Note: the PDK is modified. The flow below ran on ASAP7 with modified .lib files, in which the cells' delays, pin capacitances and power were randomly rescaled. The results are therefore not those of the original ASAP7. The other PDK files (.lef, .gds, wire RC) are unchanged.

## src/rtl/jk_pkg.sv

```systemverilog
// Shared types for the jkff command sequencer: op encoding, FSM states and
// the reference next-state function of a JK flip-flop.
package jk_pkg;

  // Op encoding maps straight onto the flip-flop inputs: j = op[1], k = op[0].
  typedef enum logic [1:0] {
    HOLD = 2'b00,
    RST  = 2'b01,
    SET  = 2'b10,
    TGL  = 2'b11
  } jk_op_e;

  typedef enum logic {
    IDLE  = 1'b0,
    DRIVE = 1'b1
  } jk_state_e;

  localparam int OP_W = 2;

  // Value a JK flip-flop holds after one clock with inputs {j,k} = op.
  function automatic logic jk_next(input logic q, input jk_op_e op);
    logic nq;
    case (op)
      SET:     nq = 1'b1;
      RST:     nq = 1'b0;
      TGL:     nq = ~q;
      default: nq = q;
    endcase
    return nq;
  endfunction

endpackage

```

## src/rtl/jk_cmd_fifo.sv

```systemverilog
// Small show-ahead command FIFO. The head entry is visible combinationally
// whenever the FIFO is non-empty. Pointers carry one extra wrap bit so that
// full and empty fall out of pointer comparison alone.
module jk_cmd_fifo #(
  parameter int DEPTH = 4,
  parameter int W     = 6
) (
  input  logic         clk,
  input  logic         rst,
  input  logic         push_i,
  input  logic [W-1:0] din_i,
  input  logic         pop_i,
  output logic [W-1:0] head_o,
  output logic         full_o,
  output logic         empty_o
);

  localparam int AW = $clog2(DEPTH);

  logic [W-1:0] mem [DEPTH];
  logic [AW:0]  wr_ptr_q, wr_ptr_d;
  logic [AW:0]  rd_ptr_q, rd_ptr_d;
  logic         push_ok;
  logic         pop_ok;

  // Same index with different wrap bits means the writer is a full lap ahead.
  assign empty_o = (wr_ptr_q == rd_ptr_q);
  assign full_o  = (wr_ptr_q[AW] != rd_ptr_q[AW]) &&
                   (wr_ptr_q[AW-1:0] == rd_ptr_q[AW-1:0]);

  // A push is refused when full even if a pop frees a slot this same cycle.
  assign push_ok = push_i && !full_o;
  assign pop_ok  = pop_i && !empty_o;

  assign head_o = mem[rd_ptr_q[AW-1:0]];

  // Pointer advance.
  always_comb begin
    wr_ptr_d = wr_ptr_q;
    rd_ptr_d = rd_ptr_q;
    if (push_ok) wr_ptr_d = wr_ptr_q + 1'b1;
    if (pop_ok)  rd_ptr_d = rd_ptr_q + 1'b1;
  end

  // Pointer registers; reset flushes the FIFO.
  always_ff @(posedge clk) begin
    if (rst) begin
      wr_ptr_q <= '0;
      rd_ptr_q <= '0;
    end else begin
      wr_ptr_q <= wr_ptr_d;
      rd_ptr_q <= rd_ptr_d;
    end
  end

  // Storage write; contents need no reset since the pointers gate visibility.
  always_ff @(posedge clk) begin
    if (push_ok) mem[wr_ptr_q[AW-1:0]] <= din_i;
  end

endmodule

```

## src/rtl/jk_cmd_seq.sv

```systemverilog
// Command sequencer driving a JK flip-flop. Commands (op + repeat count) are
// buffered in a FIFO and each is applied to registered j/k for rpt+1 cycles,
// back to back with no bubble. Defining JKSEQ_CHECK_EN adds a shadow model
// of the flip-flop that flags (stickily) any mismatch on the returned q.
module jk_cmd_seq
  import jk_pkg::*;
#(
  parameter int DEPTH = 4,
  parameter int RPT_W = 4
) (
  input  logic             clk,
  input  logic             rst,
  input  logic             cmd_valid,
  output logic             cmd_ready,
  input  logic [1:0]       cmd_op,
  input  logic [RPT_W-1:0] cmd_rpt,
  output logic             j,
  output logic             k,
  input  logic             q_in,
  output logic             idle,
  output logic             cmd_done,
  output logic             q_err
);

  localparam int CW = OP_W + RPT_W;

  jk_state_e        state_q, state_d;
  jk_op_e           jk_q, jk_d;
  logic [RPT_W-1:0] rpt_q, rpt_d;
  logic             pop;
  logic             done_w;

  logic [CW-1:0]    head;
  logic             full;
  logic             empty;
  jk_op_e           head_op;
  logic [RPT_W-1:0] head_rpt;

  jk_cmd_fifo #(
    .DEPTH (DEPTH),
    .W     (CW)
  ) u_fifo (
    .clk     (clk),
    .rst     (rst),
    .push_i  (cmd_valid),
    .din_i   ({cmd_op, cmd_rpt}),
    .pop_i   (pop),
    .head_o  (head),
    .full_o  (full),
    .empty_o (empty)
  );

  assign head_op  = jk_op_e'(head[CW-1 -: OP_W]);
  assign head_rpt = head[RPT_W-1:0];

  assign cmd_ready = !full;
  assign idle      = empty && (state_q == IDLE);
  assign cmd_done  = done_w;
  assign j         = jk_q[1];
  assign k         = jk_q[0];

  // Next-state logic: load from the FIFO head, count down, chain commands.
  always_comb begin
    state_d = state_q;
    jk_d    = jk_q;
    rpt_d   = rpt_q;
    pop     = 1'b0;
    done_w  = 1'b0;
    case (state_q)
      IDLE: begin
        if (!empty) begin
          pop     = 1'b1;
          jk_d    = head_op;
          rpt_d   = head_rpt;
          state_d = DRIVE;
        end else begin
          jk_d = HOLD;
        end
      end
      DRIVE: begin
        if (rpt_q != '0) begin
          rpt_d = rpt_q - RPT_W'(1);
        end else begin
          // Last cycle of this command is on j/k right now.
          done_w = 1'b1;
          if (!empty) begin
            pop   = 1'b1;
            jk_d  = head_op;
            rpt_d = head_rpt;
          end else begin
            jk_d    = HOLD;
            state_d = IDLE;
          end
        end
      end
      default: begin
        jk_d    = HOLD;
        state_d = IDLE;
      end
    endcase
  end

  // Sequencer registers; reset aborts any command in flight.
  always_ff @(posedge clk) begin
    if (rst) begin
      state_q <= IDLE;
      jk_q    <= HOLD;
      rpt_q   <= '0;
    end else begin
      state_q <= state_d;
      jk_q    <= jk_d;
      rpt_q   <= rpt_d;
    end
  end

`ifdef JKSEQ_CHECK_EN
  logic exp_q, exp_d;
  logic known_q, known_d;
  logic q_err_q, q_err_d;

  // Shadow model tracks the flip-flop from the same registered j/k it sees;
  // the comparison is written so an unknown q_in lands in the mismatch arm.
  always_comb begin
    exp_d   = jk_next(exp_q, jk_q);
    known_d = known_q || (jk_q == SET) || (jk_q == RST);
    q_err_d = q_err_q;
    if (known_q) begin
      if (q_in == exp_q) q_err_d = q_err_q;
      else               q_err_d = 1'b1;
    end
  end

  // Model and sticky error registers.
  always_ff @(posedge clk) begin
    if (rst) begin
      exp_q   <= 1'b0;
      known_q <= 1'b0;
      q_err_q <= 1'b0;
    end else begin
      exp_q   <= exp_d;
      known_q <= known_d;
      q_err_q <= q_err_d;
    end
  end

  assign q_err = q_err_q;
`else
  logic unused_q_in;
  assign unused_q_in = q_in;
  assign q_err       = 1'b0;
`endif

endmodule
```

## config.mk

```make
export PLATFORM = asap7
export DESIGN_NAME = jk_cmd_seq
export DESIGN_NICKNAME = d
export VERILOG_FILES = /design/src/rtl/jk_pkg.sv /design/src/rtl/jk_cmd_fifo.sv /design/src/rtl/jk_cmd_seq.sv
export SDC_FILE = /design/constraint.sdc
export NUM_CORES = 1
export LEC_CHECK = 0
export ABC_AREA = 1
export ABC_CLOCK_PERIOD_IN_PS = 185
export BUFFER_PORTS_ARGS = -buffer_cell BUFx2_ASAP7_75t_R
export CAP_MARGIN = 5
export CORE_MARGIN = 1.5
export CORE_UTILIZATION = 55
export CORNER = TC
export DETAILED_ROUTE_END_ITERATION = 6
export GPL_TIMING_DRIVEN = 0
export HOLD_SLACK_MARGIN = 15.0
export PLACE_DENSITY = 0.78
export SETUP_SLACK_MARGIN = 10.0
export SLEW_MARGIN = 0
export SYNTH_ARGS = -nofsm -noshare
export SYNTH_HDL_FRONTEND = slang
export SYNTH_SLANG_ARGS = --single-unit
export TC_NLDM_LIB_FILES = /design/modified/asap7sc7p5t_AO_RVT_TT_nldm_211120.lib /design/modified/asap7sc7p5t_INVBUF_RVT_TT_nldm_220122.lib /design/modified/asap7sc7p5t_OA_RVT_TT_nldm_211120.lib /design/modified/asap7sc7p5t_SIMPLE_RVT_TT_nldm_211120.lib /design/modified/asap7sc7p5t_SEQ_RVT_TT_nldm_220123.lib
```

## constraint.sdc

```tcl
# times in ps, capacitances in fF
create_clock -name clk -period 185 [get_ports clk]
set_input_delay 37 -clock clk [delete_from_list [all_inputs] [get_ports clk]]
set_output_delay 37 -clock clk [all_outputs]
set_load 1 [all_outputs]
```

## asap7_excerpts/config.mk

```make
# From asap7/config.mk (excerpt)
# A value set with ?= is a default, which the design's own settings replace.
export DONT_USE_CELLS          = *x1p*_ASAP7* *xp*_ASAP7*
export DONT_USE_CELLS          += SDF* ICG*
export MIN_ROUTING_LAYER       ?= M2
export MIN_CLK_ROUTING_LAYER   ?= M4
export MAX_ROUTING_LAYER       ?= M7
```

## asap7_excerpts/tech.lef

```lef
# From asap7/lef/asap7_tech_1x_201209.lef (excerpt)
LAYER M1
  TYPE ROUTING ;
  DIRECTION VERTICAL ;
  PITCH 0.036 ;
  WIDTH 0.018 ;
END M1
LAYER M2
  TYPE ROUTING ;
  DIRECTION HORIZONTAL ;
  WIDTH 0.018 ;
  PITCH 0.045 0.036 ;
END M2
LAYER M3
  TYPE ROUTING ;
  DIRECTION VERTICAL ;
  PITCH 0.036 ;
  WIDTH 0.018 ;
END M3
LAYER M4
  TYPE ROUTING ;
  DIRECTION HORIZONTAL ;
  PITCH 0.048 ;
  WIDTH 0.024 ;
END M4
LAYER M5
  TYPE ROUTING ;
  DIRECTION VERTICAL ;
  PITCH 0.048 ;
  WIDTH 0.024 ;
END M5
LAYER M6
  TYPE ROUTING ;
  DIRECTION HORIZONTAL ;
  PITCH 0.064 ;
  WIDTH 0.032 ;
END M6
LAYER M7
  TYPE ROUTING ;
  DIRECTION VERTICAL ;
  PITCH 0.064 ;
  WIDTH 0.032 ;
  TYPE ROUTING ;
  DIRECTION VERTICAL ;
END M7
# From asap7/lef/asap7sc7p5t_28_R_1x_220121a.lef (excerpt)
SITE asap7sc7p5t
  CLASS CORE ;
  SIZE 0.054 BY 0.270 ;
END asap7sc7p5t
```

## asap7_excerpts/setRC.tcl

```tcl
# From asap7/setRC.tcl (excerpt)
# Resistance in kohm and capacitance in fF, per um of wire. Final timing uses extracted values instead.
set_layer_rc -layer M2 -resistance 4.62311E-02 -capacitance 1.84542E-01
set_layer_rc -layer M3 -resistance 3.63251E-02 -capacitance 1.53955E-01
set_layer_rc -layer M4 -resistance 2.03083E-02 -capacitance 1.89434E-01
set_layer_rc -layer M5 -resistance 1.93005E-02 -capacitance 1.71593E-01
set_layer_rc -layer M6 -resistance 1.18619E-02 -capacitance 1.76146E-01
set_layer_rc -layer M7 -resistance 1.25311E-02 -capacitance 1.47030E-01
set_wire_rc -signal -resistance 3.23151E-02 -capacitance 1.73323E-01
set_wire_rc -clock -resistance 5.13971E-02 -capacitance 1.44549E-01
```

## asap7_excerpts/modified/cells.lib

```liberty
/* modified .lib (not the original values) */
/* An excerpt, not the whole library; the values are the modified ones that the flow read. It holds,
   for a selection of cell families, the type with the most total area after synthesis (run 1). It
   also covers part of the worst setup path after synthesis (run 1). Some of that path's arcs have
   their delay table, with only the index points near the path's slews and loads. Further tables are
   examples, with their first few index points only. Units and nominal conditions, the same in each
   file, are given once. Other cells, attributes and tables are omitted. */
/* /design/modified/asap7sc7p5t_AO_RVT_TT_nldm_211120.lib (modified) */
library (asap7sc7p5t_AO_RVT_TT_nldm_211120) {
  delay_model : table_lookup;
  capacitive_load_unit (1,ff);
  leakage_power_unit : "1pW";
  time_unit : "1ps";
  voltage_unit : "1V";
  input_threshold_pct_fall : 50;
  input_threshold_pct_rise : 50;
  nom_voltage : 0.7;
  output_threshold_pct_fall : 50;
  output_threshold_pct_rise : 50;
  slew_lower_threshold_pct_fall : 10;
  slew_lower_threshold_pct_rise : 10;
  slew_upper_threshold_pct_fall : 90;
  slew_upper_threshold_pct_rise : 90;
  lu_table_template (delay_template_7x7_x1) {
    variable_1 : input_net_transition;
    variable_2 : total_output_net_capacitance;
  }
  cell (AOI21x1_ASAP7_75t_R) {
    area : 0.11664;
    leakage_power () {
      value : 142.194;
    }
    pin (Y) {
      direction : output;
      function : "(!A1 * !B) + (!A2 * !B)";
      timing () {
        related_pin : "A2";
        timing_sense : negative_unate;
        timing_type : combinational;
        cell_rise (delay_template_7x7_x1) {
          index_1 ("5, 10, 20, 40");
          index_2 ("0.36, 0.72");
          values ( \
            "7.93464, 9.22806", \
            "9.1845, 10.4622", \
            "11.2222, 12.7047", \
            "14.1069, 15.9088" \
          );
        }
      }
    }
    pin (A1) {
      direction : input;
      capacitance : 0.878891;
    }
    pin (A2) {
      direction : input;
      capacitance : 0.760998;
    }
    pin (B) {
      direction : input;
      capacitance : 0.896152;
    }
  }
}
/* /design/modified/asap7sc7p5t_INVBUF_RVT_TT_nldm_220122.lib (modified) */
library (asap7sc7p5t_INVBUF_RVT_TT_nldm_211120) {
  lu_table_template (delay_template_7x7_x1) {
    variable_1 : input_net_transition;
    variable_2 : total_output_net_capacitance;
  }
  cell (BUFx12f_ASAP7_75t_R) {
    area : 0.26244;
    leakage_power () {
      value : 491.127;
    }
    pin (Y) {
      direction : output;
      function : "A";
      timing () {
        related_pin : "A";
        timing_sense : positive_unate;
        timing_type : combinational;
        cell_rise (delay_template_7x7_x1) {
          index_1 ("5, 10, 20");
          index_2 ("5.76, 11.52, 23.04");
          values ( \
            "10.1748, 11.9094, 14.9222", \
            "11.3639, 13.0965, 16.1125", \
            "13.53, 15.2543, 18.2724" \
          );
        }
      }
    }
    pin (A) {
      direction : input;
      capacitance : 2.34288;
    }
  }
  cell (INVx1_ASAP7_75t_R) {
    area : 0.04374;
    leakage_power () {
      value : 29.6721;
    }
    pin (Y) {
      direction : output;
      function : "!A";
    }
    pin (A) {
      direction : input;
      capacitance : 0.68812;
    }
  }
  cell (INVx5_ASAP7_75t_R) {
    area : 0.10206;
    pin (Y) {
      direction : output;
      function : "!A";
      timing () {
        related_pin : "A";
        timing_sense : negative_unate;
        timing_type : combinational;
        cell_rise (delay_template_7x7_x1) {
          index_1 ("20, 40, 80");
          index_2 ("2.88, 5.76, 11.52");
          values ( \
            "7.797, 10.2241, 14.0174", \
            "10.397, 13.8109, 18.9531", \
            "13.9698, 18.7445, 25.8994" \
          );
        }
      }
    }
    pin (A) {
      direction : input;
      capacitance : 3.22731;
    }
  }
}
/* /design/modified/asap7sc7p5t_OA_RVT_TT_nldm_211120.lib (modified) */
library (asap7sc7p5t_OA_RVT_TT_nldm_211120) {
  lu_table_template (delay_template_7x7_x1) {
    variable_1 : input_net_transition;
    variable_2 : total_output_net_capacitance;
  }
  power_lut_template (power_template_7x7_x1) {
    variable_1 : input_transition_time;
    variable_2 : total_output_net_capacitance;
  }
  cell (OAI21x1_ASAP7_75t_R) {
    area : 0.11664;
    leakage_power () {
      value : 84.051;
    }
    pin (Y) {
      direction : output;
      function : "(!A1 * !A2) + (!B)";
      timing () {
        related_pin : "A1";
        timing_sense : negative_unate;
        timing_type : combinational;
        cell_rise (delay_template_7x7_x1) {
          index_1 ("5, 10, 20");
          index_2 ("0.72, 1.44, 2.88");
          values ( \
            "8.98849, 11.4678, 16.3884", \
            "10.3083, 12.8125, 17.7641", \
            "13.0458, 15.68, 20.6488" \
          );
        }
      }
      internal_power () {
        related_pin : "B";
        when : "(!A1 * A2)";
        rise_power (power_template_7x7_x1) {
          index_1 ("5, 10");
          index_2 ("0.72, 1.44");
          values ( \
            "0.533825, 0.539559", \
            "0.518276, 0.52866" \
          );
        }
      }
    }
    pin (A1) {
      direction : input;
      capacitance : 1.19027;
    }
    pin (A2) {
      direction : input;
      capacitance : 1.01917;
    }
    pin (B) {
      direction : input;
      capacitance : 1.33824;
    }
  }
}
/* /design/modified/asap7sc7p5t_SIMPLE_RVT_TT_nldm_211120.lib (modified) */
library (asap7sc7p5t_SIMPLE_RVT_TT_nldm_211120) {
  lu_table_template (delay_template_7x7_x1) {
    variable_1 : input_net_transition;
    variable_2 : total_output_net_capacitance;
  }
  power_lut_template (power_template_7x7_x1) {
    variable_1 : input_transition_time;
    variable_2 : total_output_net_capacitance;
  }
  cell (AND2x2_ASAP7_75t_R) {
    area : 0.08748;
    leakage_power () {
      value : 127.318;
    }
    pin (Y) {
      direction : output;
      function : "(A * B)";
      timing () {
        related_pin : "A";
        timing_sense : positive_unate;
        timing_type : combinational;
        cell_rise (delay_template_7x7_x1) {
          index_1 ("5, 10, 20");
          index_2 ("1.44, 2.88, 5.76");
          values ( \
            "14.9124, 17.6622, 22.4398", \
            "15.842, 18.5835, 23.3795", \
            "17.6136, 20.3504, 25.1342" \
          );
        }
      }
    }
    pin (A) {
      direction : input;
      capacitance : 0.45916;
    }
    pin (B) {
      direction : input;
      capacitance : 0.500006;
    }
  }
  cell (NAND2x1_ASAP7_75t_R) {
    area : 0.08748;
    leakage_power () {
      value : 83.0243;
    }
    pin (Y) {
      direction : output;
      function : "(!A) + (!B)";
      timing () {
        related_pin : "B";
        timing_sense : negative_unate;
        timing_type : combinational;
        cell_fall (delay_template_7x7_x1) {
          index_1 ("10, 20, 40");
          index_2 ("0.72, 1.44, 2.88, 5.76");
          values ( \
            "5.53774, 6.98666, 9.80186, 15.4356", \
            "6.94674, 8.91398, 12.0671, 17.6702", \
            "8.77452, 11.4915, 15.7536, 22.2732" \
          );
        }
      }
      internal_power () {
        related_pin : "B";
        rise_power (power_template_7x7_x1) {
          index_1 ("5, 10");
          index_2 ("0.72, 1.44, 2.88");
          values ( \
            "0.178383, 0.185479, 0.191227", \
            "0.171366, 0.176925, 0.183356" \
          );
        }
      }
    }
    pin (A) {
      direction : input;
      capacitance : 0.881263;
    }
    pin (B) {
      direction : input;
      capacitance : 0.881395;
    }
  }
  cell (NOR2x1_ASAP7_75t_R) {
    area : 0.08748;
    leakage_power () {
      value : 64.8296;
    }
    pin (Y) {
      direction : output;
      function : "(!A * !B)";
      timing () {
        related_pin : "A";
        timing_sense : negative_unate;
        timing_type : combinational;
        cell_rise (delay_template_7x7_x1) {
          index_1 ("5, 10");
          index_2 ("0.72, 1.44, 2.88");
          values ( \
            "11.3003, 14.7164, 21.4461", \
            "13.1311, 16.5741, 23.3388" \
          );
        }
      }
    }
    pin (A) {
      direction : input;
      capacitance : 1.01137;
    }
    pin (B) {
      direction : input;
      capacitance : 1.02735;
    }
  }
  cell (OR3x1_ASAP7_75t_R) {
    area : 0.08748;
    leakage_power () {
      value : 74.0899;
    }
    pin (Y) {
      direction : output;
      function : "(A) + (B) + (C)";
      timing () {
        related_pin : "A";
        timing_sense : positive_unate;
        timing_type : combinational;
        cell_rise (delay_template_7x7_x1) {
          index_1 ("5, 10, 20");
          index_2 ("0.72, 1.44, 2.88");
          values ( \
            "9.18024, 11.2918, 15.3047", \
            "10.3365, 12.4441, 16.4633", \
            "12.3202, 14.4329, 18.4565" \
          );
        }
      }
    }
    pin (A) {
      direction : input;
      capacitance : 0.561934;
    }
    pin (B) {
      direction : input;
      capacitance : 0.525409;
    }
    pin (C) {
      direction : input;
      capacitance : 0.525681;
    }
  }
  cell (TIELOx1_ASAP7_75t_R) {
    area : 0.04374;
    leakage_power () {
      value : 1.93704;
    }
    pin (L) {
      direction : output;
      function : "0";
    }
  }
  cell (XOR2x2_ASAP7_75t_R) {
    area : 0.16038;
    leakage_power () {
      value : 141.184;
    }
    pin (Y) {
      direction : output;
      function : "(A * !B) + (!A * B)";
      timing () {
        related_pin : "A";
        timing_sense : positive_unate;
        timing_type : combinational;
        when : "!B";
        cell_rise (delay_template_7x7_x1) {
          index_1 ("5, 10, 20");
          index_2 ("1.44, 2.88");
          values ( \
            "23.0693, 26.9818", \
            "24.2774, 28.1872", \
            "26.5175, 30.409" \
          );
        }
      }
    }
    pin (A) {
      direction : input;
      capacitance : 0.874795;
    }
    pin (B) {
      direction : input;
      capacitance : 0.923429;
    }
  }
}
/* /design/modified/asap7sc7p5t_SEQ_RVT_TT_nldm_220123.lib (modified) */
library (asap7sc7p5t_SEQ_RVT_TT_nldm_220123) {
  lu_table_template (delay_template_7x7) {
    variable_1 : input_net_transition;
    variable_2 : total_output_net_capacitance;
  }
  power_lut_template (passive_power_template_7x1) {
    variable_1 : input_transition_time;
  }
  cell (DFFHQNx1_ASAP7_75t_R) {
    area : 0.2916;
    leakage_power () {
      value : 248.116;
    }
    pin (QN) {
      direction : output;
      function : "IQN";
      timing () {
        related_pin : "CLK";
        timing_sense : non_unate;
        timing_type : rising_edge;
        cell_rise (delay_template_7x7) {
          index_1 ("5, 10");
          index_2 ("2.88, 5.76, 11.52");
          values ( \
            "62.0827, 75.9226, 100.503", \
            "63.8849, 77.7229, 102.303" \
          );
        }
      }
    }
    pin (CLK) {
      direction : input;
      capacitance : 0.488978;
      internal_power () {
        when : "(!D * !QN)";
        fall_power (passive_power_template_7x1) {
          index_1 ("5, 10");
          values ( \
            "0.688604, 0.684486" \
          );
        }
      }
    }
    pin (D) {
      direction : input;
      capacitance : 0.575587;
    }
    ff (IQN,IQNN) {
      clocked_on : "CLK";
      next_state : "!D";
    }
  }
}
```

The following results are with the modified .lib, not the original.
## Cells and area after synthesis (run 1), for the excerpt's cell types

Instances and area:

| library cell | count | area of all instances (µm²) |
|---|---|---|
| DFFHQNx1 | 39 | 11.372 |
| NAND2x1 | 63 | 5.511 |
| OAI21x1 | 25 | 2.916 |
| AOI21x1 | 20 | 2.333 |
| INVx1 | 47 | 2.056 |
| BUFx12f | 4 | 1.050 |
| XOR2x2 | 3 | 0.481 |
| OR3x1 | 5 | 0.437 |
| NOR2x1 | 2 | 0.175 |
| INVx5 | 1 | 0.102 |
| AND2x2 | 1 | 0.087 |
| TIELOx1 | 1 | 0.044 |
| types not in the excerpt (9) | 61 | 7.727 |
| total | 272 | 34.292 |

## Worst setup path after synthesis (run 1), arc by arc

No wires, ideal clock.

| launch | value |
|---|---|
| kind | register to register |
| launch clock arrival | 0.0 ps |

Arc by arc:

| library cell | timing arc | edge in and out | input transition (ps) | load capacitance (fF) | cell delay (ps) |
|---|---|---|---|---|---|
| DFFHQNx1 | CLK -> QN | rise -> rise | 0.0 | 6.12 | 75.7 |
| INVx4 | A -> Y | rise -> fall | 66.3 | 4.22 | 13.5 |
| NAND2x2 | A -> Y | fall -> rise | 15.5 | 1.81 | 10.1 |
| NAND2x2 | B -> Y | rise -> fall | 11.0 | 3.09 | 7.5 |
| NAND3x1 | B -> Y | fall -> rise | 10.0 | 6.45 | 25.3 |
| NAND2x2 | B -> Y | rise -> fall | 47.2 | 5.87 | 16.8 |
| INVx5 | A -> Y | fall -> rise | 20.4 | 7.93 | 11.7 |
| NAND2x1 | B -> Y | rise -> fall | 14.2 | 1.52 | 8.0 |
| AOI21x1 | A2 -> Y | fall -> rise | 12.1 | 0.58 | 10.4 |

| at the end point | value |
|---|---|
| data arrival time | 178.9 ps |
| required time | 163.4 ps |
| path slack | -15.5 ps |

The following results are with the modified .lib, not the original.
==> results of run 1 <==
## through the flow
stage | worst slack, ps | power [mW] | instances
2_1_floorplan | -4.03 | 1.06 | 272
3_3_place_gp | -13.9 | 1.11 | 340
3_5_place_dp | -14.7 | 1.12 | 340
4_1_cts | -28.6 | 1.34 | 379
5_1_grt | -38.9 | 1.45 | 391
6_report | -30.5 | 1.40 | 391
## routing by layer
layer	track usage	wire length (um)	vias to the layer above
M7	0	0	-
M6	0	0	0
M5	0.0203	14	0
M4	0.0166	28	13
M3	0.124	297	61
M2	0.139	234	1189
M1	-	-	934
## sequential cells by signal, indices dropped and copies added, names as in the netlist, named ones only
name / count
jk_q: 2
state_q: 1
u_fifo.rd_ptr_q: 3
u_fifo.wr_ptr_q: 3
rpt_q: 4
u_fifo.mem: 24
## cells in the final DEF (no fill, tap or decap)
master,synthesis,routed
AOI21x1_ASAP7_75t_R,20,20
TIELOx1_ASAP7_75t_R,1,1
NAND3x2_ASAP7_75t_R,5,6
NAND3x1_ASAP7_75t_R,4,3
BUFx4f_ASAP7_75t_R,0,2
BUFx12f_ASAP7_75t_R,4,4
BUFx2_ASAP7_75t_R,4,21
OR3x1_ASAP7_75t_R,5,5
BUFx3_ASAP7_75t_R,2,31
INVx1_ASAP7_75t_R,47,46
NAND2x2_ASAP7_75t_R,22,41
NOR2x1_ASAP7_75t_R,2,2
INVx4_ASAP7_75t_R,2,3
OAI21x1_ASAP7_75t_R,25,25
INVx5_ASAP7_75t_R,1,1
XOR2x2_ASAP7_75t_R,3,3
BUFx6f_ASAP7_75t_R,0,14
AND2x2_ASAP7_75t_R,1,1
DFFHQNx2_ASAP7_75t_R,0,2
INVx2_ASAP7_75t_R,9,10
OA21x2_ASAP7_75t_R,8,8
DFFHQNx1_ASAP7_75t_R,39,37
NAND2x1_ASAP7_75t_R,63,44
AO21x1_ASAP7_75t_R,5,5
## what timing repair did
action	4_1_cts	5_1_grt
cloned	5	0
hold endpoints to repair	1	0
hold buffers	2	0
gates resized for setup	25	9
setup buffers	24	12
pin swaps	12	18
endpoints found under the setup margin	41	41
## kinds of logic (layout without fill, tap and decap cells)
group / count (synthesis) / count (layout) / synth area share
compound gates: 58 / 58 / 0.190
simple gates: 102 / 102 / 0.336
other cells: 1 / 1 / 0.00128
flops: 39 / 39 / 0.332
buf+inv: 69 / 132 / 0.128
xor+xnor: 3 / 3 / 0.0140
## synthesized netlist by cell type (5+ instances only)
cell type             number
NAND2x1_ASAP7_75t_R       63
INVx1_ASAP7_75t_R         47
DFFHQNx1_ASAP7_75t_R      39
OAI21x1_ASAP7_75t_R       25
NAND2x2_ASAP7_75t_R       22
AOI21x1_ASAP7_75t_R       20
INVx2_ASAP7_75t_R          9
OA21x2_ASAP7_75t_R         8
AO21x1_ASAP7_75t_R         5
NAND3x2_ASAP7_75t_R        5
OR3x1_ASAP7_75t_R          5
## power groups by stage
stage	Combinational (mW)	Sequential, mW	Clock, mW
2_1_floorplan	0.537	0.520	0
3_3_place_gp	0.587	0.525	0
3_5_place_dp	0.592	0.525	0
4_1_cts	0.701	0.497	0.140
5_1_grt	0.801	0.500	0.148
6_report	0.767	0.496	0.139
## worst reg2reg max path, delay by kind of cell (launching register included)
family	cells	stage delay (ps)
AND/OR/NAND/NOR	5	55
AO/OA/AOI/OAI	1	9
buffers and inverters	5	62
flip-flops	1	78
## final timing paths
kind	endpoint	slack [ps]	from	cells after the start
hold / removal	u_fifo.mem[0][5]$_DFFE_PP_	19	cmd_op[1]	3
hold reg to reg	u_fifo.mem[2][4]$_DFFE_PP_	58	u_fifo.mem[2][4]$_DFFE_PP_	3
setup / recovery	idle	-30	u_fifo.wr_ptr_q[1]$_SDFFE_PP0P_	5
setup reg to reg	u_fifo.wr_ptr_q[0]$_SDFFE_PP0P_	-29	u_fifo.wr_ptr_q[1]$_SDFFE_PP0P_	11
## layout make-up
cell class	count	area (sq um)	share of cell area
buffer	10	1.52	0.0350
clock buffer	8	0.671	0.0155
inverter	59	2.87	0.0663
multi-input combinational	163	19.7	0.455
sequential	39	11.4	0.263
tap	56	1.63	0.0377
tie	1	0.0437	0.00101
timing repair buffer	54	5.38	0.124
timing repair inverter	1	0.0875	0.00202
==> results_tabular.tex, run 1 <==
\begin{tabular}{lr}
\hline
Metric & Value \\
\hline
\multicolumn{2}{l}{\textbf{Synth}} \\
Yosys top cell area share & 0.332 \\
Synth area leader & DFFHQNx1\_ASAP7\_75t\_R \\
Gate count of the mapped netlist & 272 \\
Ys Warns & 1 \\
Synth unique cells & 21 \\
Number of synthesized register bits & 39 \\
Sequential element share of the synthesized area & 0.332 \\
Async set-or-reset flop fraction in the synthesized netlist & 0 \\
Netlist Area Pre-Place & around 34 sq um \\
Mapped Avg Cell Area & around 0.13 sq um \\
Net Count, Synth & around 280 \\
Ranking of synthesized cells by area & DFFHQNx1\_ASAP7\_75t\_R (33\%), NAND2x1\_ASAP7\_75t\_R (16\%), NAND2x2\_ASAP7\_75t\_R (9.4\%) \\
Predominant post-synthesis flop cell & DFFHQNx1\_ASAP7\_75t\_R \\
\multicolumn{2}{l}{\textbf{CTS}} \\
Root buffer cell & BUFx2\_ASAP7\_75t\_R \\
Total number of clock tree sinks & 39 \\
CTS tree & built \\
Clk Latency, worst-skew pair & between 30 and 40 ps \\
Number of buffers created by CTS & 5 \\
Depth of the CTS H-tree & 2 \\
Clock Pin Slew Worst Setup and Hold Paths & $\sim$25 ps \\
Largest buffer count on any clock path & 2 \\
\multicolumn{2}{l}{\textbf{Placed design}} \\
Estimated wirelength of the detail-placed design & 356 um \\
Number of port buffers & 12 \\
Final Wtd Congestion & 0.514 \\
Placed standard-cell area & approximately 37 sq um \\
\multicolumn{2}{l}{\textbf{Critical path}} \\
Worst Path Buf+Inv & 1 \\
Slowest stage delay, CP & around 80 ps \\
Critical path peak fanout & 3 \\
Data required time at the worst endpoint & about 150 ps \\
Worst Path Arrival & about 180 ps \\
Kind of start point of the critical path & flop \\
Ordered list of cells on the worst path & NAND2x1, NAND2x2, NAND3x2, NOR2x1, BUFx3 \\
CP Capture Type & output port \\
Slowest stage cell, crit path & DFFHQNx2\_ASAP7\_75t\_R \\
Start-to-end type of the worst setup path & flop to output port \\
Cell family with the largest share of critical-path delay & flip-flops \\
\multicolumn{2}{l}{\textbf{Global routing}} \\
Global-route usage over all layers & 0.0620 \\
Maximum number of pins on one net before global-route repair & 12 \\
First-pass GRT wire length & 959 um \\
Remaining global-route overflow & 0 \\
Vias in the first global route & 2,039 \\
\multicolumn{2}{l}{\textbf{Final layout}} \\
Proportion of layout cells with a drive suffix above 1 & 0.439 \\
Number of inserted filler cells in the final layout & 303 \\
Total number of nets in the final design & 344 \\
Layout Cell Area excl Fill & between 40 and 50 sq um \\
Final design utilization & 0.727 \\
Ant. Diodes & 0 \\
Area growth from synthesis to final layout & 26.4\% \\
\multicolumn{2}{l}{\textbf{Timing}} \\
Slew Limit Headroom & 0.874 \\
Setup Total Neg Slack & -804 ps \\
Setup repair after global routing missed its margin & yes \\
Max-slew violation count & 0 \\
Fin. Hold Viols & 0 \\
Highest clock rate & around 4600 MHz \\
Post-Route Hold Slack & between 15 and 20 ps \\
Time the worst path needs with I/O delays and setup & 215 ps \\
Worst Clk Skew & roughly 3.2 ps \\
Period Utilization, post-route & 1.16 \\
Actual slew at the worst max-slew pin & 40.4 ps \\
Setup slack of the critical path after layout & -30.5 ps \\
Number of endpoints failing setup at the final stage & 41 \\
\multicolumn{2}{l}{\textbf{Floorplan}} \\
Horizontal die dimension & roughly 11 um \\
Area enclosed by the die boundary & 119 sq um \\
Placeable Area & between 50 and 60 sq um \\
I/O pin count & 16 \\
Vertical die dimension & between 10 and 15 um \\
Starting density of the core & 0.575 \\
Cell Rows & 28 \\
\multicolumn{2}{l}{\textbf{Outcome}} \\
Violated checks & setup timing \\
Outcome & finished with violations \\
\multicolumn{2}{l}{\textbf{Pwr}} \\
Total leakage power & about 34 nW \\
Fraction of power spent switching nets & 0.374 \\
Combinational Power Share & 0.547 \\
Peak supply drop & 7940 uV \\
Net switching power of the design & around 0.52 mW \\
Internal Pwr Total & between 0.8 and 0.9 mW \\
Pwr Density & 32,300 mW/mm\^{}2 \\
Part of the power in registers & 0.354 \\
Part of the total power dissipated in the clock network & 0.099 \\
\multicolumn{2}{l}{\textbf{Route}} \\
Average routed wire per standard cell & around 1.5 um \\
Number of search-and-repair iterations in the first detailed-routing pass & 3 \\
DR DRC count & 0 \\
Number of routed nets with antenna violations & 0 \\
Drt via density & 5.62 \\
Vias & 2,197 \\
DRT Wirelength & around 580 um \\
Number of design-rule violations left by the first detailed-router iteration & 19 \\
\multicolumn{2}{l}{\textbf{Hold path}} \\
Class of the tightest hold or removal check & input pin to flop \\
\multicolumn{2}{l}{\textbf{Flow run}} \\
Count of max-cap constraint violations & 0 \\
\hline
\end{tabular}
(Power assumes the default switching activity.)
==> run 2: changes to the inputs <==
==> constraint.sdc (replaced) <==
# times in ps, capacitances in fF
create_clock -name clk -period 185 [get_ports clk]
set_input_delay 27.75 -clock clk [delete_from_list [all_inputs] [get_ports clk]]
set_output_delay 27.75 -clock clk [all_outputs]
set_load 1 [all_outputs]
The following results are with the modified .lib, not the original.
==> run 2 against run 1 <==
  * Clock skew barely moved
  * The flow still finishes with violations (setup timing)
  * Sequential share of layout area barely moved
  * Routed wire length fell by 1.6%
  * Via count rose by 0.91%
  * Global-route usage rose by 0.13 points
  * Non-clock buffer count rose by 1
  * Largest power group unchanged
  * Utilization fell by 0.12 points
  * Largest cell class unchanged
==> results_tabular.tex, run 2 (synthesis gave the netlist of run 1 again) <==
\begin{tabular}{lr}
\hline
Metric & Value \\
\hline
\multicolumn{2}{l}{\textbf{Timing}} \\
Actual slew at the worst max-slew pin & 40.9 ps (+0.479 ps) \\
Highest clock rate & 4910 MHz (+5.7\%) \\
Fin. Hold Viols & 0 (unchanged) \\
Worst Clk Skew & 3.14 ps (-0.0207 ps) \\
Slew Limit Headroom & 0.872 (-0.00150) \\
Max-slew violation count & 0 (unchanged) \\
Period Utilization, post-route & 1.10 (-0.0629) \\
Number of endpoints failing setup at the final stage & 40 (-2.4\%) \\
Post-Route Hold Slack & 17.5 ps (-1.16 ps) \\
Setup repair after global routing missed its margin & yes \\
Time the worst path needs with I/O delays and setup & 204 ps (-11.6 ps) \\
Setup slack of the critical path after layout & -18.8 ps (+11.6 ps) \\
\multicolumn{2}{l}{\textbf{Route}} \\
Number of design-rule violations left by the first detailed-router iteration & 29 (+10) \\
DRT Wirelength & 566 um (-1.6\%) \\
M3 wire length & 291 um (-2.0\%) \\
Max Used Layer & M5 \\
DR DRC count & 0 (unchanged) \\
Drt via density & 5.66 (+0.65\%) \\
Number of routed nets with antenna violations & 0 (unchanged) \\
Vias & 2,217 (+0.91\%) \\
M4 routed WL & 24 um (-14\%) \\
M2 wire length & 234 um (unchanged) \\
Number of search-and-repair iterations in the first detailed-routing pass & 2 (-1) \\
Average routed wire per standard cell & 1.44 um (-1.8\%) \\
\multicolumn{2}{l}{\textbf{Floorplan}} \\
Vertical die dimension & 10.9 um (unchanged) \\
Placeable Area & 59.6 sq um (unchanged) \\
Starting density of the core & 0.575 (unchanged) \\
Area enclosed by the die boundary & 119 sq um (unchanged) \\
I/O pin count & 16 (unchanged) \\
Horizontal die dimension & 10.9 um (unchanged) \\
Cell Rows & 28 (unchanged) \\
\multicolumn{2}{l}{\textbf{Final layout}} \\
Leading cell types in the layout, fill and taps excluded & INVx1\_ASAP7\_75t\_R (46), NAND2x1\_ASAP7\_75t\_R (44), NAND2x2\_ASAP7\_75t\_R (41), DFFHQNx1\_ASAP7\_75t\_R (37), BUFx2\_ASAP7\_75t\_R (28) \\
Ant. Diodes & 0 (unchanged) \\
Post-layout instance count excluding filler cells & 392 (+0.26\%) \\
Total number of nets in the final design & 345 (+0.29\%) \\
Proportion of layout cells with a drive suffix above 1 & 0.440 (+0.00167) \\
Area growth from synthesis to final layout & 26.2\% \\
Max reg flops & 24 (unchanged) \\
Commonest non-fill, non-tap cell in the layout & INVx1\_ASAP7\_75t\_R \\
Final design utilization & 0.726 (-0.00122) \\
\multicolumn{2}{l}{\textbf{CTS}} \\
Clock Pin Slew Worst Setup and Hold Paths & 25 ps (about the same) \\
Depth of the CTS H-tree & 2 (unchanged) \\
CTS tree & built \\
Root buffer cell & BUFx2\_ASAP7\_75t\_R \\
Total number of clock tree sinks & 39 (unchanged) \\
Number of buffers created by CTS & 5 (unchanged) \\
Largest buffer count on any clock path & 2 (unchanged) \\
Clk Latency, worst-skew pair & 35 ps (about the same) \\
\multicolumn{2}{l}{\textbf{Critical path}} \\
Start-to-end type of the worst setup path & flop to output port \\
CP Capture Type & output port \\
Data required time at the worst endpoint & 157 ps (+9 ps) \\
Kind of start point of the critical path & flop \\
Critical path peak fanout & 3 (unchanged) \\
Worst Path Arrival & 176 ps (-2 ps) \\
R2r setup slk & -16 ps (+13 ps) \\
\multicolumn{2}{l}{\textbf{Pwr}} \\
Peak supply drop & 7770 uV (-2.2\%) \\
Post-layout total power & 1.39 mW (-0.89\%) \\
Total leakage power & 33.2 nW (-0.84\%) \\
Pwr Density & 32,100 mW/mm\^{}2 (-0.72\%) \\
\multicolumn{2}{l}{\textbf{Global routing}} \\
Remaining global-route overflow & 0 (unchanged) \\
Global-route usage over all layers & 0.0633 (+0.00128) \\
First-pass GRT wire length & 983 um (+2.5\%) \\
Vias in the first global route & 2,089 (+2.5\%) \\
Maximum number of pins on one net before global-route repair & 12 (unchanged) \\
\multicolumn{2}{l}{\textbf{Placed design}} \\
Final Wtd Congestion & 0.514 (unchanged) \\
Estimated wirelength of the detail-placed design & 356 um (unchanged) \\
Worst slack after detailed placement & -14.7 ps (unchanged) \\
Number of port buffers & 12 (unchanged) \\
Number of placed instances with taps included & 340 (unchanged) \\
\multicolumn{2}{l}{\textbf{Hold path}} \\
Class of the tightest hold or removal check & input pin to flop \\
\multicolumn{2}{l}{\textbf{Outcome}} \\
Outcome & finished with violations \\
Violated checks & setup timing \\
\multicolumn{2}{l}{\textbf{Flow run}} \\
Count of max-cap constraint violations & 0 (unchanged) \\
\hline
\end{tabular}
==> run 2: changes by cell type in the layout (fill, tap and decap cells not counted), sizes merged <==
cell	change
BUF	+1
==> run 2: worst max-delay path, stage by stage, from the launching register on <==
cell	delay, ps
DFFHQNx1_ASAP7_75t_R	56
BUFx3_ASAP7_75t_R	15
INVx2_ASAP7_75t_R	7
NAND2x1_ASAP7_75t_R	8
NAND2x1_ASAP7_75t_R	12
NAND3x2_ASAP7_75t_R	15
NOR2x1_ASAP7_75t_R	13
BUFx3_ASAP7_75t_R	13
==> run 2: metal layers <==
metal,global-route usage,vias to the layer above
M1,-,936
M2,0.142,1207
M3,0.127,60
M4,0.0156,14
M5,0.0203,0
M6,0,0
M7,0,-
==> run 2: repair_timing <==
item / CTS / global route
endpoints found under the setup margin: 41 / 41
pin swaps: 12 / 10
resized for setup: 25 / 8
gates cloned: 5 / 0
setup buffers: 26 / 4
endpoints found under the hold margin: 27 / 0
hold buffers: 9 / 0
==> run 2: final cells by class <==
| cell class | count | area [sq um] |
|---|---|---|
| repair buffers | 55 | 5.31 |
| clock buffers | 8 | 0.671 |
| inverters | 59 | 2.87 |
| fillers | 293 | 16.3 |
| repair inverters | 1 | 0.0875 |
| flip-flops and latches | 39 | 11.4 |
| tie cells | 1 | 0.0437 |
| plain buffers | 10 | 1.52 |
| multi-input cells | 163 | 19.7 |
| well taps | 56 | 1.63 |
==> run 2: path summary, 6_finish.rpt <==
| check | from | to | cells past startpoint |
|---|---|---|---|
| max | u_fifo.rd_ptr_q[2]$_SDFFE_PP0P_ | idle | 7 |
| min | cmd_valid | u_fifo.wr_ptr_q[0]$_SDFFE_PP0P_ | 4 |
| min reg2reg | u_fifo.mem[2][4]$_DFFE_PP_ | u_fifo.mem[2][4]$_DFFE_PP_ | 3 |
| max reg2reg | u_fifo.wr_ptr_q[1]$_SDFFE_PP0P_ | u_fifo.wr_ptr_q[1]$_SDFFE_PP0P_ | 10 |
==> run 2: power by group <==
part / switching (mW) / internal (mW) / total [mW]
Clock: 0.0848 / 0.0545 / 0.139
Sequential: 0.0338 / 0.462 / 0.496
Combinational: 0.403 / 0.352 / 0.755
==> run 2: per-stage QoR <==
step | area, sq um | setup TNS (ps)
CTS | 42.6 | -384
finish | 43.3 | -451
global placement | 37.4 | -401
detailed placement | 37.4 | -433
global route | 43.3 | -713
floorplan | 34.9 | -110
==> run 3: changes to the inputs <==
--- a/config.mk
+++ b/config.mk
@@ -10,12 +10,15 @@
 export BUFFER_PORTS_ARGS = -buffer_cell BUFx2_ASAP7_75t_R
 export CAP_MARGIN = 5
 export CORE_MARGIN = 1.5
-export CORE_UTILIZATION = 55
+export CORE_UTILIZATION = 56
 export CORNER = TC
+export CTS_BUF_LIST = BUFx4_ASAP7_75t_R
 export DETAILED_ROUTE_END_ITERATION = 6
 export GPL_TIMING_DRIVEN = 0
 export HOLD_SLACK_MARGIN = 15.0
-export PLACE_DENSITY = 0.78
+export PLACE_DENSITY = 0.79
+export RECOVER_POWER = 100
+export REMOVE_ABC_BUFFERS = 1
 export SETUP_SLACK_MARGIN = 10.0
 export SLEW_MARGIN = 0
 export SYNTH_ARGS = -nofsm -noshare
The following results are with the modified .lib, not the original.
==> run 3 against run 2 <==
  * Critical path depth fell by 2
  * Largest power group unchanged
  * Total power rose by 2.4%
  * Highest routed layer unchanged
  * Cell count rose by 1.5%
  * Critical path type unchanged
  * Setup slack got worse by 1.6 ps
  * Register-to-register slack got worse by 4 ps
  * Critical endpoint unchanged
  * Sequential power rose by 1%
  * Combinational power rose by 1%
  * The flow still finishes with violations (setup timing)
==> results_tabular.tex, run 3 (synthesis gave the netlist of run 1 again) <==
\begin{tabular}{lr}
\hline
Metric & Value \\
\hline
\multicolumn{2}{l}{\textbf{Outcome}} \\
Outcome & finished with violations \\
Violated checks & setup timing \\
\multicolumn{2}{l}{\textbf{Timing}} \\
Setup Total Neg Slack & -557 ps (-106 ps) \\
Setup slack of the critical path after layout & -20.5 ps (-1.63 ps) \\
Highest clock rate & 4870 MHz (-0.79\%) \\
Slew Limit Headroom & 0.745 (-0.127) \\
Time the worst path needs with I/O delays and setup & 205 ps (+1.63 ps) \\
Fin. Hold Viols & 0 (unchanged) \\
Worst Clk Skew & 2.71 ps (-0.432 ps) \\
Period Utilization, post-route & 1.11 (+0.00882) \\
Setup repair after global routing missed its margin & yes \\
Number of endpoints failing setup at the final stage & 40 (unchanged) \\
Actual slew at the worst max-slew pin & 81.5 ps (+40.6 ps) \\
Max-slew violation count & 0 (unchanged) \\
\multicolumn{2}{l}{\textbf{Critical path}} \\
Reg-to-Reg End & u\_fifo.mem[2][5]\$\_DFFE\_PP\_ \\
Start-to-end type of the worst setup path & flop to output port \\
Data required time at the worst endpoint & 157 ps (about the same) \\
Critical register-to-register path startpoint & u\_fifo.wr\_ptr\_q[1]\$\_SDFFE\_PP0P\_ \\
Worst Path Buf+Inv & 1 (-2) \\
CP Capture Type & output port \\
R2r setup slk & -20 ps (-4 ps) \\
FF-to-FF path depth & 9 (-1) \\
Slowest stage delay, CP & 75 ps (+20 ps) \\
Worst Path Arrival & 178 ps (+2 ps) \\
Kind of start point of the critical path & flop \\
Cell family with the largest share of critical-path delay & flip-flops \\
Slowest stage cell, crit path & DFFHQNx2\_ASAP7\_75t\_R \\
Ordered list of cells on the worst path & NAND2x1, NAND2x2, NAND3x2, NOR2x1, BUFx3 \\
Critical path peak fanout & 3 (unchanged) \\
\multicolumn{2}{l}{\textbf{CTS}} \\
Clock Pin Slew Worst Setup and Hold Paths & 18 ps (-7 ps) \\
CTS tree & built \\
Clk Latency, worst-skew pair & 38 ps (+2 ps) \\
Root buffer cell & BUFx4\_ASAP7\_75t\_R \\
Largest buffer count on any clock path & 2 (unchanged) \\
Depth of the CTS H-tree & 2 (unchanged) \\
Total number of clock tree sinks & 39 (unchanged) \\
Number of buffers created by CTS & 5 (unchanged) \\
\multicolumn{2}{l}{\textbf{Route}} \\
Number of routed nets with antenna violations & 0 (unchanged) \\
Number of search-and-repair iterations in the first detailed-routing pass & 2 (unchanged) \\
Number of design-rule violations left by the first detailed-router iteration & 31 (+6.9\%) \\
Vias & 2,253 (+1.6\%) \\
Average routed wire per standard cell & 1.43 um (-0.99\%) \\
Drt via density & 5.66 (about the same) \\
DR DRC count & 0 (unchanged) \\
DRT Wirelength & 569 um (+0.53\%) \\
\multicolumn{2}{l}{\textbf{Global routing}} \\
First-pass GRT wire length & 971 um (-1.2\%) \\
Remaining global-route overflow & 0 (unchanged) \\
Global-route usage over all layers & 0.0654 (+0.00213) \\
Maximum number of pins on one net before global-route repair & 19 (+7) \\
Vias in the first global route & 2,174 (+4.1\%) \\
\multicolumn{2}{l}{\textbf{Final layout}} \\
Total number of nets in the final design & 351 (+1.7\%) \\
Ant. Diodes & 0 (unchanged) \\
Commonest non-fill, non-tap cell in the layout & NAND2x1\_ASAP7\_75t\_R \\
Number of inserted filler cells in the final layout & 273 (-6.8\%) \\
Final design utilization & 0.742 (+0.0160) \\
Area growth from synthesis to final layout & 27.2\% \\
Post-layout instance count excluding filler cells & 398 (+1.5\%) \\
Proportion of layout cells with a drive suffix above 1 & 0.436 (-0.00480) \\
Max reg flops & 24 (unchanged) \\
Leading cell types in the layout, fill and taps excluded & NAND2x1\_ASAP7\_75t\_R (49), INVx1\_ASAP7\_75t\_R (47), NAND2x2\_ASAP7\_75t\_R (36), DFFHQNx1\_ASAP7\_75t\_R (36), BUFx3\_ASAP7\_75t\_R (35) \\
\multicolumn{2}{l}{\textbf{Pwr}} \\
Pwr Density & 32,600 mW/mm\^{}2 (+1.6\%) \\
Peak supply drop & 7420 uV (-4.4\%) \\
Post-layout total power & 1.42 mW (+2.4\%) \\
Total leakage power & 33.2 nW (about the same) \\
\multicolumn{2}{l}{\textbf{Hold path}} \\
Hold Crit Depth & 3 (-1) \\
Worst Hold Endpoint & u\_fifo.wr\_ptr\_q[1]\$\_SDFFE\_PP0P\_ \\
Class of the tightest hold or removal check & input pin to flop \\
Hold Startpoint & rst \\
\multicolumn{2}{l}{\textbf{Floorplan}} \\
Vertical die dimension & 10.8 um (-0.65\%) \\
Horizontal die dimension & 10.8 um (-0.65\%) \\
Placeable Area & 58.8 sq um (-1.4\%) \\
Cell Rows & 28 (unchanged) \\
Area enclosed by the die boundary & 117 sq um (-1.3\%) \\
Starting density of the core & 0.583 (+0.00799) \\
I/O pin count & 16 (unchanged) \\
\multicolumn{2}{l}{\textbf{Placed design}} \\
Number of placed instances with taps included & 331 (-2.6\%) \\
Worst slack after detailed placement & -31.6 ps (-16.9 ps) \\
Number of port buffers & 13 (+1) \\
Final Wtd Congestion & 0.520 (+1.2\%) \\
Estimated wirelength of the detail-placed design & 318 um (-11\%) \\
\multicolumn{2}{l}{\textbf{Flow run}} \\
Count of max-cap constraint violations & 0 (unchanged) \\
\hline
\end{tabular}
run 3: cell count changes in the layout (fill, tap and decap cells not counted), moves of 2 or more:
cell,before,now
NAND2x2_ASAP7_75t_R,41,36
BUFx12f_ASAP7_75t_R,4,0
INVx3_ASAP7_75t_R,0,2
BUFx4_ASAP7_75t_R,0,6
BUFx6f_ASAP7_75t_R,13,17
BUFx3_ASAP7_75t_R,26,35
BUFx4f_ASAP7_75t_R,2,0
BUFx2_ASAP7_75t_R,28,17
NAND2x1_ASAP7_75t_R,44,49
NAND3x2_ASAP7_75t_R,6,8
run 3: cell type report:
class,count,area (sq um),area share
inverters,59,2.89,0.0662
tie cells,1,0.0437,0.00100
clock buffers,6,0.612,0.0140
repair inverters,1,0.0729,0.00167
well taps,56,1.63,0.0374
repair buffers,69,6.78,0.155
multi-input cells,165,20.0,0.459
flip-flops and latches,39,11.4,0.262
clock inverters,2,0.146,0.00334
run 3: per-stage QoR:
step | hold WS [ps] | area, sq um
after floorplan | 21.6 | 32.8
after global placement | 50.0 | 35.4
after detailed placement | 50.3 | 35.4
after CTS | 16.7 | 43.0
after global routing | 18.1 | 43.6
final | 15.8 | 43.6
run 3: how the worst max path moves through the flow:
stage,start,end,cells after the start
3_5_place_dp,flop,jk_q[0]$_SDFFE_PP0P_,5
6_report,u_fifo.wr_ptr_q[1]$_SDFFE_PP0P_,idle,5
5_1_grt,u_fifo.wr_ptr_q[1]$_SDFFE_PP0P_,idle,5
4_1_cts,u_fifo.wr_ptr_q[1]$_SDFFE_PP0P_,idle,5
2_1_floorplan,u_fifo.wr_ptr_q[0]$_SDFFE_PP0P_,flop,8
3_3_place_gp,flop,jk_q[0]$_SDFFE_PP0P_,5
run 3: routing by layer:
metal	wire length, um	track usage
M7	0	0
M6	0	0
M5	17	0.0204
M4	33	0.0137
M3	287	0.135
M2	231	0.147
run 3: power breakdown:
part / total [mW] / switching, mW / internal [mW]
Combinational: 0.764 / 0.400 / 0.363
Sequential: 0.502 / 0.0366 / 0.465
Clock: 0.158 / 0.0910 / 0.0673
Total: 1.42 / 0.528 / 0.895
run 3: worst register-to-register path: cells and delay by family, from the launching register on:
family | cells | stage delay [ps]
buf+inv | 4 | 60
flops | 1 | 75
compound gates | 1 | 10
simple gates | 4 | 48
run 3: timing repair:
action | CTS | global route
setup buffers | 45 | 6
resized for setup | 32 | 4
hold buffers | 7 | 0
endpoints found under the hold margin | 36 | 0
cloned | 3 | 0
pin swaps | 27 | 10
endpoints found under the setup margin | 42 | 42
